<file path="config.mk">
export PLATFORM = asap7
export DESIGN_NAME = ftw_sweep_ctrl_flat
export DESIGN_NICKNAME = d
export VERILOG_FILES = /design/src/rtl/ftw_sweep_ctrl_if.sv /design/src/rtl/ftw_sweep_ctrl.sv /design/src/flat_wrapper.sv
export SDC_FILE = /design/constraint.sdc
export NUM_CORES = 1
export LEC_CHECK = 0
export BUFFER_PORTS_ARGS = -buffer_cell BUFx2_ASAP7_75t_R
export CORE_MARGIN = 2.5
export CORE_UTILIZATION = 66
export CORNER = BC
export CTS_CLUSTER_SIZE = 12
export DETAILED_ROUTE_END_ITERATION = 12
export GPL_TIMING_DRIVEN = 0
export PLACE_DENSITY_LB_ADDON = 0.05
export SLEW_MARGIN = 40
export SYNTH_ARGS = -nofsm -noshare
export SYNTH_HDL_FRONTEND = slang
export SYNTH_SLANG_ARGS = --single-unit
</file>
<file path="constraint.sdc">
# times in ps, capacitances in fF
create_clock -name clk -period 715 [get_ports clk]
set_clock_uncertainty 20 [all_clocks]
set_input_delay 71.5 -clock clk [delete_from_list [all_inputs] [get_ports clk]]
set_output_delay 71.5 -clock clk [all_outputs]
set_load 1 [all_outputs]
</file>
<file path="src/rtl/ftw_sweep_ctrl_if.sv">
// Control, configuration and accumulator-drive bundle for the FTW sweep sequencer.
// The master side drives the strobes and config; the slave side is the sequencer itself.
interface ftw_sweep_ctrl_if #(
  parameter int W = 16
);
  // tick, start and abort are single-cycle strobes sampled on the rising clock.
  // Nothing is held back: a strobe is consumed in the cycle it is high or it is dropped.
  logic         tick;
  logic         start;
  logic         abort;
  logic [W-1:0] cfg_start_ftw;
  logic [W-1:0] cfg_stop_ftw;
  logic [W-1:0] cfg_step;
  logic [1:0]   cfg_mode;
  logic [W-1:0] ftw;
  logic         acc_enable;
  logic         busy;
  logic         done;
  logic         err;
  logic [1:0]   dbg_state;

  modport master (
    output tick, start, abort, cfg_start_ftw, cfg_stop_ftw, cfg_step, cfg_mode,
    input  ftw, acc_enable, busy, done, err, dbg_state
  );

  modport slave (
    input  tick, start, abort, cfg_start_ftw, cfg_stop_ftw, cfg_step, cfg_mode,
    output ftw, acc_enable, busy, done, err, dbg_state
  );
endinterface

</file>
<file path="src/rtl/ftw_sweep_ctrl.sv">
// Steps the DDFS tuning word from a start to a stop word once per time-base tick,
// in single-shot, sawtooth or triangle mode, clipping overshoot to the stop word.
module ftw_sweep_ctrl #(
  parameter int W = 16
) (
  input  logic             clk,
  input  logic             reset_n,
  ftw_sweep_ctrl_if.slave  sw
);
  localparam logic [1:0] S_IDLE = 2'd0;
  localparam logic [1:0] S_RUN  = 2'd1;
  localparam logic [1:0] S_END  = 2'd2;

  localparam logic [1:0] M_SINGLE = 2'b00;
  localparam logic [1:0] M_SAW    = 2'b01;
  localparam logic [1:0] M_TRI    = 2'b10;
  localparam logic [1:0] M_RSVD   = 2'b11;

  logic [1:0]   r_state;
  logic [W-1:0] r_ftw;
  logic         r_en;
  logic         r_busy;
  logic         r_done;
  logic         r_err;
  logic [W-1:0] r_start;
  logic [W-1:0] r_stop;
  logic [W-1:0] r_step;
  logic [1:0]   r_mode;
  logic         r_dir_up;

  logic [W:0]   w_sum;
  logic [W-1:0] w_diff;
  logic         w_up_end;
  logic         w_dn_end;
  logic         w_reject;

  // Up uses the carry bit, down the borrow, so the word can never wrap past stop.
  assign w_sum    = {1'b0, r_ftw} + {1'b0, r_step};
  assign w_diff   = r_ftw - r_step;
  assign w_up_end = w_sum[W] || (w_sum[W-1:0] >= r_stop);
  assign w_dn_end = (r_ftw < r_step) || (w_diff <= r_stop);
  assign w_reject = (sw.cfg_step == '0) || (sw.cfg_mode == M_RSVD);

  always_ff @(posedge clk or negedge reset_n) begin
    if (!reset_n) begin
      r_state  <= S_IDLE;
      r_ftw    <= '0;
      r_en     <= 1'b0;
      r_busy   <= 1'b0;
      r_done   <= 1'b0;
      r_err    <= 1'b0;
      r_start  <= '0;
      r_stop   <= '0;
      r_step   <= '0;
      r_mode   <= M_SINGLE;
      r_dir_up <= 1'b1;
    end else begin
      r_done <= 1'b0;
      r_err  <= 1'b0;
      if (sw.abort) begin
        r_state <= S_IDLE;
        r_ftw   <= '0;
        r_en    <= 1'b0;
        r_busy  <= 1'b0;
      end else begin
        case (r_state)
          S_IDLE: begin
            if (sw.start) begin
              if (w_reject) begin
                r_err <= 1'b1;
              end else begin
                r_start  <= sw.cfg_start_ftw;
                r_stop   <= sw.cfg_stop_ftw;
                r_step   <= sw.cfg_step;
                r_mode   <= sw.cfg_mode;
                r_dir_up <= (sw.cfg_start_ftw <= sw.cfg_stop_ftw);
                r_ftw    <= sw.cfg_start_ftw;
                r_en     <= 1'b1;
                r_busy   <= 1'b1;
                r_state  <= S_RUN;
              end
            end
          end
          S_RUN: begin
            if (sw.tick) begin
              if (r_dir_up ? w_up_end : w_dn_end) begin
                r_ftw   <= r_stop;
                r_state <= S_END;
              end else begin
                r_ftw <= r_dir_up ? w_sum[W-1:0] : w_diff;
              end
            end
          end
          S_END: begin
            if (sw.tick) begin
              case (r_mode)
                M_SAW: begin
                  r_ftw   <= r_start;
                  r_state <= S_RUN;
                end
                M_TRI: begin
                  // Reverse in place: the stop word becomes the new origin.
                  r_start  <= r_stop;
                  r_stop   <= r_start;
                  r_dir_up <= !r_dir_up;
                  r_state  <= S_RUN;
                end
                default: begin
                  r_done  <= 1'b1;
                  r_en    <= 1'b0;
                  r_busy  <= 1'b0;
                  r_state <= S_IDLE;
                end
              endcase
            end
          end
          default: r_state <= S_IDLE;
        endcase
      end
    end
  end

  assign sw.ftw        = r_ftw;
  assign sw.acc_enable = r_en;
  assign sw.busy       = r_busy;
  assign sw.done       = r_done;
  assign sw.err        = r_err;
  assign sw.dbg_state  = r_state;
endmodule

</file>
<file path="src/flat_wrapper.sv">
// flat-port wrapper written by rule: the top's interface ports become plain ports
module ftw_sweep_ctrl_flat 
#(
  parameter int W = 16
)
  (clk, reset_n, sw_tick, sw_start, sw_abort, sw_cfg_start_ftw, sw_cfg_stop_ftw, sw_cfg_step, sw_cfg_mode, sw_ftw, sw_acc_enable, sw_busy, sw_done, sw_err, sw_dbg_state);
  ftw_sweep_ctrl_if #(.W(W)) sw_i ();
  input  logic clk;
  input  logic reset_n;
  input wire logic [$bits(sw_i.tick)-1:0] sw_tick;
  input wire logic [$bits(sw_i.start)-1:0] sw_start;
  input wire logic [$bits(sw_i.abort)-1:0] sw_abort;
  input wire logic [$bits(sw_i.cfg_start_ftw)-1:0] sw_cfg_start_ftw;
  input wire logic [$bits(sw_i.cfg_stop_ftw)-1:0] sw_cfg_stop_ftw;
  input wire logic [$bits(sw_i.cfg_step)-1:0] sw_cfg_step;
  input wire logic [$bits(sw_i.cfg_mode)-1:0] sw_cfg_mode;
  output wire logic [$bits(sw_i.ftw)-1:0] sw_ftw;
  output wire logic [$bits(sw_i.acc_enable)-1:0] sw_acc_enable;
  output wire logic [$bits(sw_i.busy)-1:0] sw_busy;
  output wire logic [$bits(sw_i.done)-1:0] sw_done;
  output wire logic [$bits(sw_i.err)-1:0] sw_err;
  output wire logic [$bits(sw_i.dbg_state)-1:0] sw_dbg_state;
  assign sw_i.tick = sw_tick;
  assign sw_i.start = sw_start;
  assign sw_i.abort = sw_abort;
  assign sw_i.cfg_start_ftw = sw_cfg_start_ftw;
  assign sw_i.cfg_stop_ftw = sw_cfg_stop_ftw;
  assign sw_i.cfg_step = sw_cfg_step;
  assign sw_i.cfg_mode = sw_cfg_mode;
  assign sw_ftw = sw_i.ftw;
  assign sw_acc_enable = sw_i.acc_enable;
  assign sw_busy = sw_i.busy;
  assign sw_done = sw_i.done;
  assign sw_err = sw_i.err;
  assign sw_dbg_state = sw_i.dbg_state;
  ftw_sweep_ctrl #(.W(W)) u_core (.clk(clk), .reset_n(reset_n), .sw(sw_i));
endmodule
</file>
==> results.txt, run 1 <==
----------------------------------------------------
[STA]
  Ratio of final minimum period to clock period ... 0.666
  Post-route minimum period ... 476 ps
  Least-Margin Pin Slew ... between 70 and 80 ps
  Hold violation count in the final report ... 0
  Final WS setup ... roughly 240 ps
  Setup-violating endpoint count in the final report ... 0
  Worst slew slack as a fraction of its limit ... 0.753
  RSZ-0062 raised after global routing ... no
  Peak clock frequency supported by timing ... between 2000 and 2500 MHz
  Number of max-slew violations in the final report ... 0
  Post-Route Setup TNS ... 0 ps

[Run]
  Number of maximum-capacitance constraint violations ... 0

[Worst setup path]
  Crit end category ... flop
  Top fanout value on the critical path ... 10
  Stage delay of the slowest cell on the critical path ... 66 ps
  CP arrival ... between 400 and 500 ps
  Slowest cell on the critical path ... DFFASRHQNx1_ASAP7_75t_R
  Cells on worst reg2reg path ... 16
  Nature of the critical path startpoint ... flop
  Critical Setup Path Class ... flop to flop
  Data required time of the worst path ... approximately 730 ps
  Cell breakdown of the critical path ... INVx1 > FAx1 > MAJx2 > MAJx2 > OA211x2 > BUFx3 > OA21x2 > OAI21x1 > XNOR2x2 > XNOR2x1 > AND5x1 > AO211x2 > INVx2 > BUFx6f > AO221x1 > OAI21x1

[CTS]
  Post-CTS Setup Inserts ... 0
  Buffers from clock root to sink, at most ... 2
  Clock-pin slew on the worst setup and hold paths ... 18 ps
  CTS buffer count ... 9
  Root cell of the clock tree ... BUFx4_ASAP7_75t_R
  Count of hold-fix buffers inserted at cts ... 0
  TritonCTS clock tree ... built
  Htree depth ... 3
  TritonCTS sink count ... 72
  Latest clock arrival within the worst-skew pair ... 50 ps
  Cells resized by post-CTS repair ... 0

[Routing]
  Total Routed Length ... ~3100 um
  First-pass iteration count of the detailed router ... 4
  Violation count after the first detailed-routing iteration ... between 200 and 250
  Number of design rule violations left after detail routing ... 0
  DR vias ... 9819
  Residual antenna-violating net count after detailed routing ... 0
  Via density per instance ... ~8.3
  Final routed wire length divided by cell count ... 2.63 um

[Place]
  Routability congestion estimate ... a little over 0.6
  Count of input and output buffers ... 74
  Post-detailed-placement half-perimeter wirelength ... ~2500 um
  Worst setup timing slack at the placement stage ... about 250 ps

[Logic synthesis]
  Top_reg_cell synth ... DFFASRHQNx1_ASAP7_75t_R
  Avg Inst Size Synth ... approximately 0.13 um^2
  Share of synthesized registers carrying an async set or reset ... 1.00
  Sequential share of the synthesized area ... 0.229
  Number of synthesized register bits ... 72
  Number of distinct library cells after synthesis ... 48
  Synth Instances ... 920
  Synth warn ... 1
  Post-synthesis cell area ... about 120 um^2

[Cells and area]
  Final net count ... around 1100
  Area Growth Syn to Fin ... 11.5%
  Layout fillers ... just over 1000
  Layout cell share with drive strength beyond 1 ... 0.447
  Number of diodes ... 0

[Status]
  Run status ... complete, no violations

[Die]
  Die area ... 340 um^2
  Standard-cell rows ... 49
  Initial Util ... 0.673
  Number of top-level design ports ... 77
  Placeable core area ... between 150 and 200 um^2
  DIE WIDTH ... between 15 and 20 um
  Die extent in y ... about 18 um

[Global route]
  Pin count of the biggest net entering global routing ... 73
  Via count of the first global-routing pass ... roughly 8500
  Sum of overflow across all layers after global routing ... 0
  Global-route wire length before repair ... approximately 4600 um
  Total global routing track utilization ... 0.107

[Power and ir drop]
  Leak pwr ... between 0.08 and 0.09 uW
  Largest vdd supply drop ... 5.13 mV
  Pwr dens ... around 18000 mW/mm^2

[Hold path]
  HP Class ... primary input to async pin

----------------------------------------------------
Yosys cell counts (18+ instances only):
library cell / n / area, um^2
OA211x2_ASAP7_75t_R: 60 / 7.00
AOI22x1_ASAP7_75t_R: 21 / 3.06
OR3x1_ASAP7_75t_R: 46 / 4.02
DFFASRHQNx1_ASAP7_75t_R: 72 / 27.3
BUFx2_ASAP7_75t_R: 51 / 3.72
NOR2x1_ASAP7_75t_R: 20 / 1.75
OAI21x1_ASAP7_75t_R: 27 / 3.15
XNOR2x2_ASAP7_75t_R: 59 / 9.46
INVx1_ASAP7_75t_R: 72 / 3.15
AOI21x1_ASAP7_75t_R: 41 / 4.78
AND2x2_ASAP7_75t_R: 57 / 4.99
NAND2x1_ASAP7_75t_R: 77 / 6.74
AO21x1_ASAP7_75t_R: 52 / 4.55
OA21x2_ASAP7_75t_R: 25 / 2.55
OR2x2_ASAP7_75t_R: 20 / 1.75
OAI22x1_ASAP7_75t_R: 18 / 2.62
MAJx2_ASAP7_75t_R: 40 / 5.25
placed cells by master, fill, tap and decap left out, types with 8 or more instances in the layout:
cell	instances
BUFx2_ASAP7_75t_R	125
NAND2x1_ASAP7_75t_R	77
INVx1_ASAP7_75t_R	72
DFFASRHQNx1_ASAP7_75t_R	72
TIEHIx1_ASAP7_75t_R	72
OA211x2_ASAP7_75t_R	60
XNOR2x2_ASAP7_75t_R	59
AND2x2_ASAP7_75t_R	57
AO21x1_ASAP7_75t_R	52
OR3x1_ASAP7_75t_R	46
AOI21x1_ASAP7_75t_R	41
MAJx2_ASAP7_75t_R	40
OAI21x1_ASAP7_75t_R	27
OA21x2_ASAP7_75t_R	25
AOI22x1_ASAP7_75t_R	21
NOR2x1_ASAP7_75t_R	20
OR2x2_ASAP7_75t_R	20
OAI22x1_ASAP7_75t_R	18
AND3x1_ASAP7_75t_R	15
AO221x1_ASAP7_75t_R	15
XOR2x2_ASAP7_75t_R	15
AO31x2_ASAP7_75t_R	12
AO22x1_ASAP7_75t_R	11
BUFx6f_ASAP7_75t_R	10
OR4x1_ASAP7_75t_R	9
BUFx4_ASAP7_75t_R	9
AO211x2_ASAP7_75t_R	8
worst max-delay path, delay by kind of cell, from the launching register on:
family,cells,cell delay [ps]
AO/OA/AOI/OAI,6,134
adder cells (fa/ha/maj),3,80
buffers and inverters,4,72
flip-flops,1,66
XOR/XNOR,2,47
AND/OR/NAND/NOR,1,34
flip-flops by register name, indices dropped and copies added (netlist names):
| signal | cells |
|---|---|
| u_core.sw.dbg_state | 2 |
| u_core.r_start | 16 |
| u_core.r_mode | 2 |
| u_core.r_dir_up | 1 |
| u_core.sw.done | 1 |
| u_core.sw.err | 1 |
| u_core.r_stop | 16 |
| u_core.r_step | 16 |
| u_core.sw.acc_enable | 1 |
| u_core.sw.ftw | 16 |
area by class of cell:
cell class,count,area (um^2),share of cell area
Timing Repair Buffer,76,5.99,0.0451
Clock inverter,2,0.146,0.00110
Buffer,70,6.05,0.0455
Tap cell,98,2.86,0.0215
Inverter,80,3.67,0.0276
Tie cell,72,3.15,0.0237
Clock buffer,13,1.57,0.0118
Multi-Input combinational cell,697,82.3,0.619
Sequential cell,72,27.3,0.205
cells by family after synthesis:
logic type | synth area share
buf+inv | 0.0815
xor+xnor | 0.104
compound gates | 0.336
fa+ha+maj | 0.0474
flops | 0.229
simple gates | 0.202
other cells | 0.000367
power breakdown:
part	switching [uW]	leakage [uW]	internal, uW
Sequential	75.2	0.00843	245
Clock	55.5	0.00136	55.0
Combinational	972	0.0703	944
Total	1100	0.0801	1240
routing by layer:
| metal | vias to the layer above | wire length, um | global-route usage |
|---|---|---|---|
| M7 | - | 0 | 0 |
| M6 | 0 | 0 | 0 |
| M5 | 2 | 142 | 0.0334 |
| M4 | 96 | 404 | 0.0264 |
| M3 | 825 | 1580 | 0.229 |
| M2 | 5384 | 978 | 0.226 |
| M1 | 3512 | - | - |
stage by stage:
step	cell area, um^2	power (uW)	hold slack [ps]	std cells	util
6_report	133	2350	4.86	1180	0.751
5_1_grt	133	2410	2.64	1180	0.751
4_1_cts	132	2330	12.4	1178	0.747
3_5_place_dp	131	2210	23.9	1163	0.738
3_3_place_gp	131	2200	23.4	1163	0.738
2_1_floorplan	122	1990	22.3	991	-
worst paths after layout:
path	from	slack [ps]	endpoint
worst max-delay path	u_core.sw.ftw[1]	239	u_core.sw.ftw[4]
worst min-delay path	reset_n	5	u_core.sw.ftw[2]
worst max register to register	u_core.sw.ftw[1]	239	u_core.sw.ftw[4]
worst min register to register	u_core.r_start[14]	24	u_core.r_start[14]
max in group asynchronous	reset_n	610	u_core.r_dir_up
min in group clk	sw_cfg_step[10]	14	u_core.r_step[10]
No activity file was read; power rests on OpenSTA's default activity.
==> inputs of run 2 (changes only) <==
--- a/config.mk
+++ b/config.mk
@@ -7,7 +7,7 @@
 export LEC_CHECK = 0
 export BUFFER_PORTS_ARGS = -buffer_cell BUFx2_ASAP7_75t_R
 export CORE_MARGIN = 2.5
-export CORE_UTILIZATION = 66
+export CORE_UTILIZATION = 56
 export CORNER = BC
 export CTS_CLUSTER_SIZE = 12
 export DETAILED_ROUTE_END_ITERATION = 12
==> constraint.sdc (replaced) <==
# times in ps, capacitances in fF
create_clock -name clk -period 430 [get_ports clk]
set_clock_uncertainty 20 [all_clocks]
set_input_delay 43 -clock clk [delete_from_list [all_inputs] [get_ports clk]]
set_output_delay 43 -clock clk [all_outputs]
set_load 1 [all_outputs]
==> results.txt, run 2 (same netlist as run 1, synthesis figures left out) <==
----------------------------------------------------
[Die]
  Placeable core area ... 208 um^2
  Initial Util ... 0.574
  DIE WIDTH ... 19.6 um
  Number of top-level design ports ... 77
  Standard-cell rows ... between 50 and 60
  Die extent in y ... 19.6 um
  Die area ... 384 um^2

[Worst setup path]
  Slowest cell on the critical path ... DFFASRHQNx1_ASAP7_75t_R
  CP arrival ... approximately 440 ps
  Stage delay of the slowest cell on the critical path ... 49 ps
  Data required time of the worst path ... between 400 and 500 ps
  Critical Setup Path Class ... flop to flop
  Number of cells on the critical path ... 17
  Top fanout value on the critical path ... 6
  Total buffers and inverters traversed by the critical path ... 3
  Cell breakdown of the critical path ... BUFx3 > NOR2x2 > FAx1 > MAJx2 > MAJx2 > BUFx6f > OR3x1 > OA211x2 > OA21x2 > AO221x1 > AO222x2 > AO221x1 > AO211x2 > BUFx3 > AND2x4 > AO221x1 > OAI21x1
  Nature of the critical path startpoint ... flop
  Most numerous cell on the critical path ... AO221x1_ASAP7_75t_R
  Crit end category ... flop
  Kind of cell with the highest combined delay on the critical path ... compound AO/OA/AOI/OAI gates
  Cells on worst reg2reg path ... 17

[Routing]
  Final routed wire length divided by cell count ... between 2 and 2.5 um
  M4 layer wire length in the routed design ... around 330 um
  DR vias ... a little under 10000
  Violation count after the first detailed-routing iteration ... 211
  Total Routed Length ... between 3000 and 4000 um
  M2 Wirelength ... 1150 um
  Number of design rule violations left after detail routing ... 0
  M3 routed wirelength ... around 1500 um
  First-pass iteration count of the detailed router ... 4
  Via density per instance ... 7.90
  Residual antenna-violating net count after detailed routing ... 0

[STA]
  Number of max-slew violations in the final report ... 0
  Worst slew slack as a fraction of its limit ... 0.776
  Peak clock frequency supported by timing ... approximately 2400 MHz
  Ratio of final minimum period to clock period ... 0.988
  Post-route minimum period ... around 430 ps
  Least-Margin Pin Slew ... ~72 ps
  Setup-violating endpoint count in the final report ... 0
  Hold violation count in the final report ... 0
  Post-Route Setup TNS ... 0 ps

[Cells and area]
  Area Growth Syn to Fin ... 16.5%
  Most frequent cells in the layout ... BUFx2_ASAP7_75t_R (158), NAND2x1_ASAP7_75t_R (77), INVx1_ASAP7_75t_R (72), DFFASRHQNx1_ASAP7_75t_R (72), TIEHIx1_ASAP7_75t_R (72)
  Final net count ... between 1000 and 1500
  Commonest non-fill, non-tap cell in the layout ... BUFx2_ASAP7_75t_R
  Post-route standard cell area excluding fillers ... 139 um^2
  Layout cell share with drive strength beyond 1 ... 0.479
  Number of diodes ... 0

[Status]
  Run status ... complete, no violations

[Power and ir drop]
  Power consumption ... 4040 uW
  Pwr dens ... 29100 mW/mm^2
  Largest vdd supply drop ... roughly 8.7 mV
  Leak pwr ... roughly 0.085 uW

[Place]
  Count of input and output buffers ... 74
  Post-detailed-placement half-perimeter wirelength ... 2400 um
  Routability congestion estimate ... 0.609
  Placed standard-cell area ... roughly 130 um^2

[Global route]
  Total global routing track utilization ... 0.0945
  Global-route wire length before repair ... 4680 um
  Sum of overflow across all layers after global routing ... 0
  Via count of the first global-routing pass ... about 8700
  Pin count of the biggest net entering global routing ... between 70 and 80

[CTS]
  Buffers from clock root to sink, at most ... 2
  Htree depth ... 3
  TritonCTS sink count ... 72
  TritonCTS clock tree ... built
  Root cell of the clock tree ... BUFx4_ASAP7_75t_R
  CTS buffer count ... 9
  Latest clock arrival within the worst-skew pair ... ~51 ps
  Clock-pin slew on the worst setup and hold paths ... 20 ps

[Run]
  Number of maximum-capacitance constraint violations ... 0

[Hold path]
  Number of cells on the worst hold path ... 4
  HP Class ... primary input to flop

----------------------------------------------------
run 2: changes by cell type in the layout (fill, tap and decap cells not counted), sizes merged:
cell / change
BUF: +58
CKINVDC: +1
INV: +1
run 2: power breakdown:
| part | switching [uW] | internal [uW] | leakage, uW |
|---|---|---|---|
| clock | 105 | 93.9 | 0.00155 |
| sequential | 119 | 407 | 0.00843 |
| combinational | 1640 | 1670 | 0.0749 |
run 2: repair_timing:
| item | in CTS | in global routing |
|---|---|---|
| gates resized for setup | 1 | 8 |
| hold buffers | 27 | 8 |
| endpoints found under the setup margin | 18 | 18 |
| setup buffers | 11 | 13 |
| gates cloned | 0 | 1 |
| endpoints found under the hold margin | 23 | 21 |
| pin swaps | 5 | 11 |
run 2: final cells by class:
type | count | area, um^2
Clock inverter | 4 | 0.627
Clock buffer | 12 | 1.50
Inverter | 80 | 3.67
Timing Repair Buffer | 136 | 11.0
Multi-Input combinational cell | 697 | 82.7
Sequential cell | 72 | 27.3
Tap cell | 106 | 3.09
Fill cell | 1230 | 68.9
Tie cell | 72 | 3.15
Buffer | 69 | 5.98
run 2: layer usage:
layer | vias to the layer above | share of wire | track usage
M2 | 5471 | 0.37 | 0.218
M1 | 3631 | - | -
M3 | 677 | 0.49 | 0.195
M4 | 82 | 0.11 | 0.0194
M6 | 0 | 0 | 0
M7 | - | 0 | 0
M5 | 0 | 0.032 | 0.0238
run 2: through the flow:
| step | hold WS (ps) | worst slack, ps | utilization | std cells |
|---|---|---|---|---|
| 2_1_floorplan | -2.79 | 6.63 | - | 991 |
| 3_3_place_gp | 23.4 | -21.9 | 0.630 | 1171 |
| 3_5_place_dp | 23.9 | -21.8 | 0.630 | 1171 |
| 4_1_cts | 0.168 | 0.119 | 0.655 | 1225 |
| 5_1_grt | 0.105 | -2.22 | 0.669 | 1248 |
| 6_report | 2.43 | 4.96 | 0.669 | 1248 |
run 2: worst reg2reg max path, stage by stage (launching register included):
cell	delay, ps
DFFASRHQNx1_ASAP7_75t_R	49
BUFx3_ASAP7_75t_R	19
NOR2x2_ASAP7_75t_R	8
FAx1_ASAP7_75t_R	19
MAJx2_ASAP7_75t_R	26
MAJx2_ASAP7_75t_R	24
BUFx6f_ASAP7_75t_R	15
OR3x1_ASAP7_75t_R	19
OA211x2_ASAP7_75t_R	25
OA21x2_ASAP7_75t_R	13
AO221x1_ASAP7_75t_R	22
AO222x2_ASAP7_75t_R	31
AO221x1_ASAP7_75t_R	28
AO211x2_ASAP7_75t_R	28
BUFx3_ASAP7_75t_R	20
AND2x4_ASAP7_75t_R	13
AO221x1_ASAP7_75t_R	22
OAI21x1_ASAP7_75t_R	9
run 2: path summary, 6_finish.rpt:
| path | from | end | slack [ps] |
|---|---|---|---|
| min in group asynchronous | reset_n | u_core.r_start[8] | 6 |
| min | sw_cfg_stop_ftw[4] | u_core.r_stop[4] | 2 |
| max in group asynchronous | reset_n | u_core.r_dir_up | 339 |
| max reg2reg | u_core.r_step[0] | u_core.sw.ftw[4] | 5 |
| min reg2reg | u_core.r_start[5] | u_core.r_start[5] | 24 |
| max | u_core.r_step[0] | u_core.sw.ftw[4] | 5 |
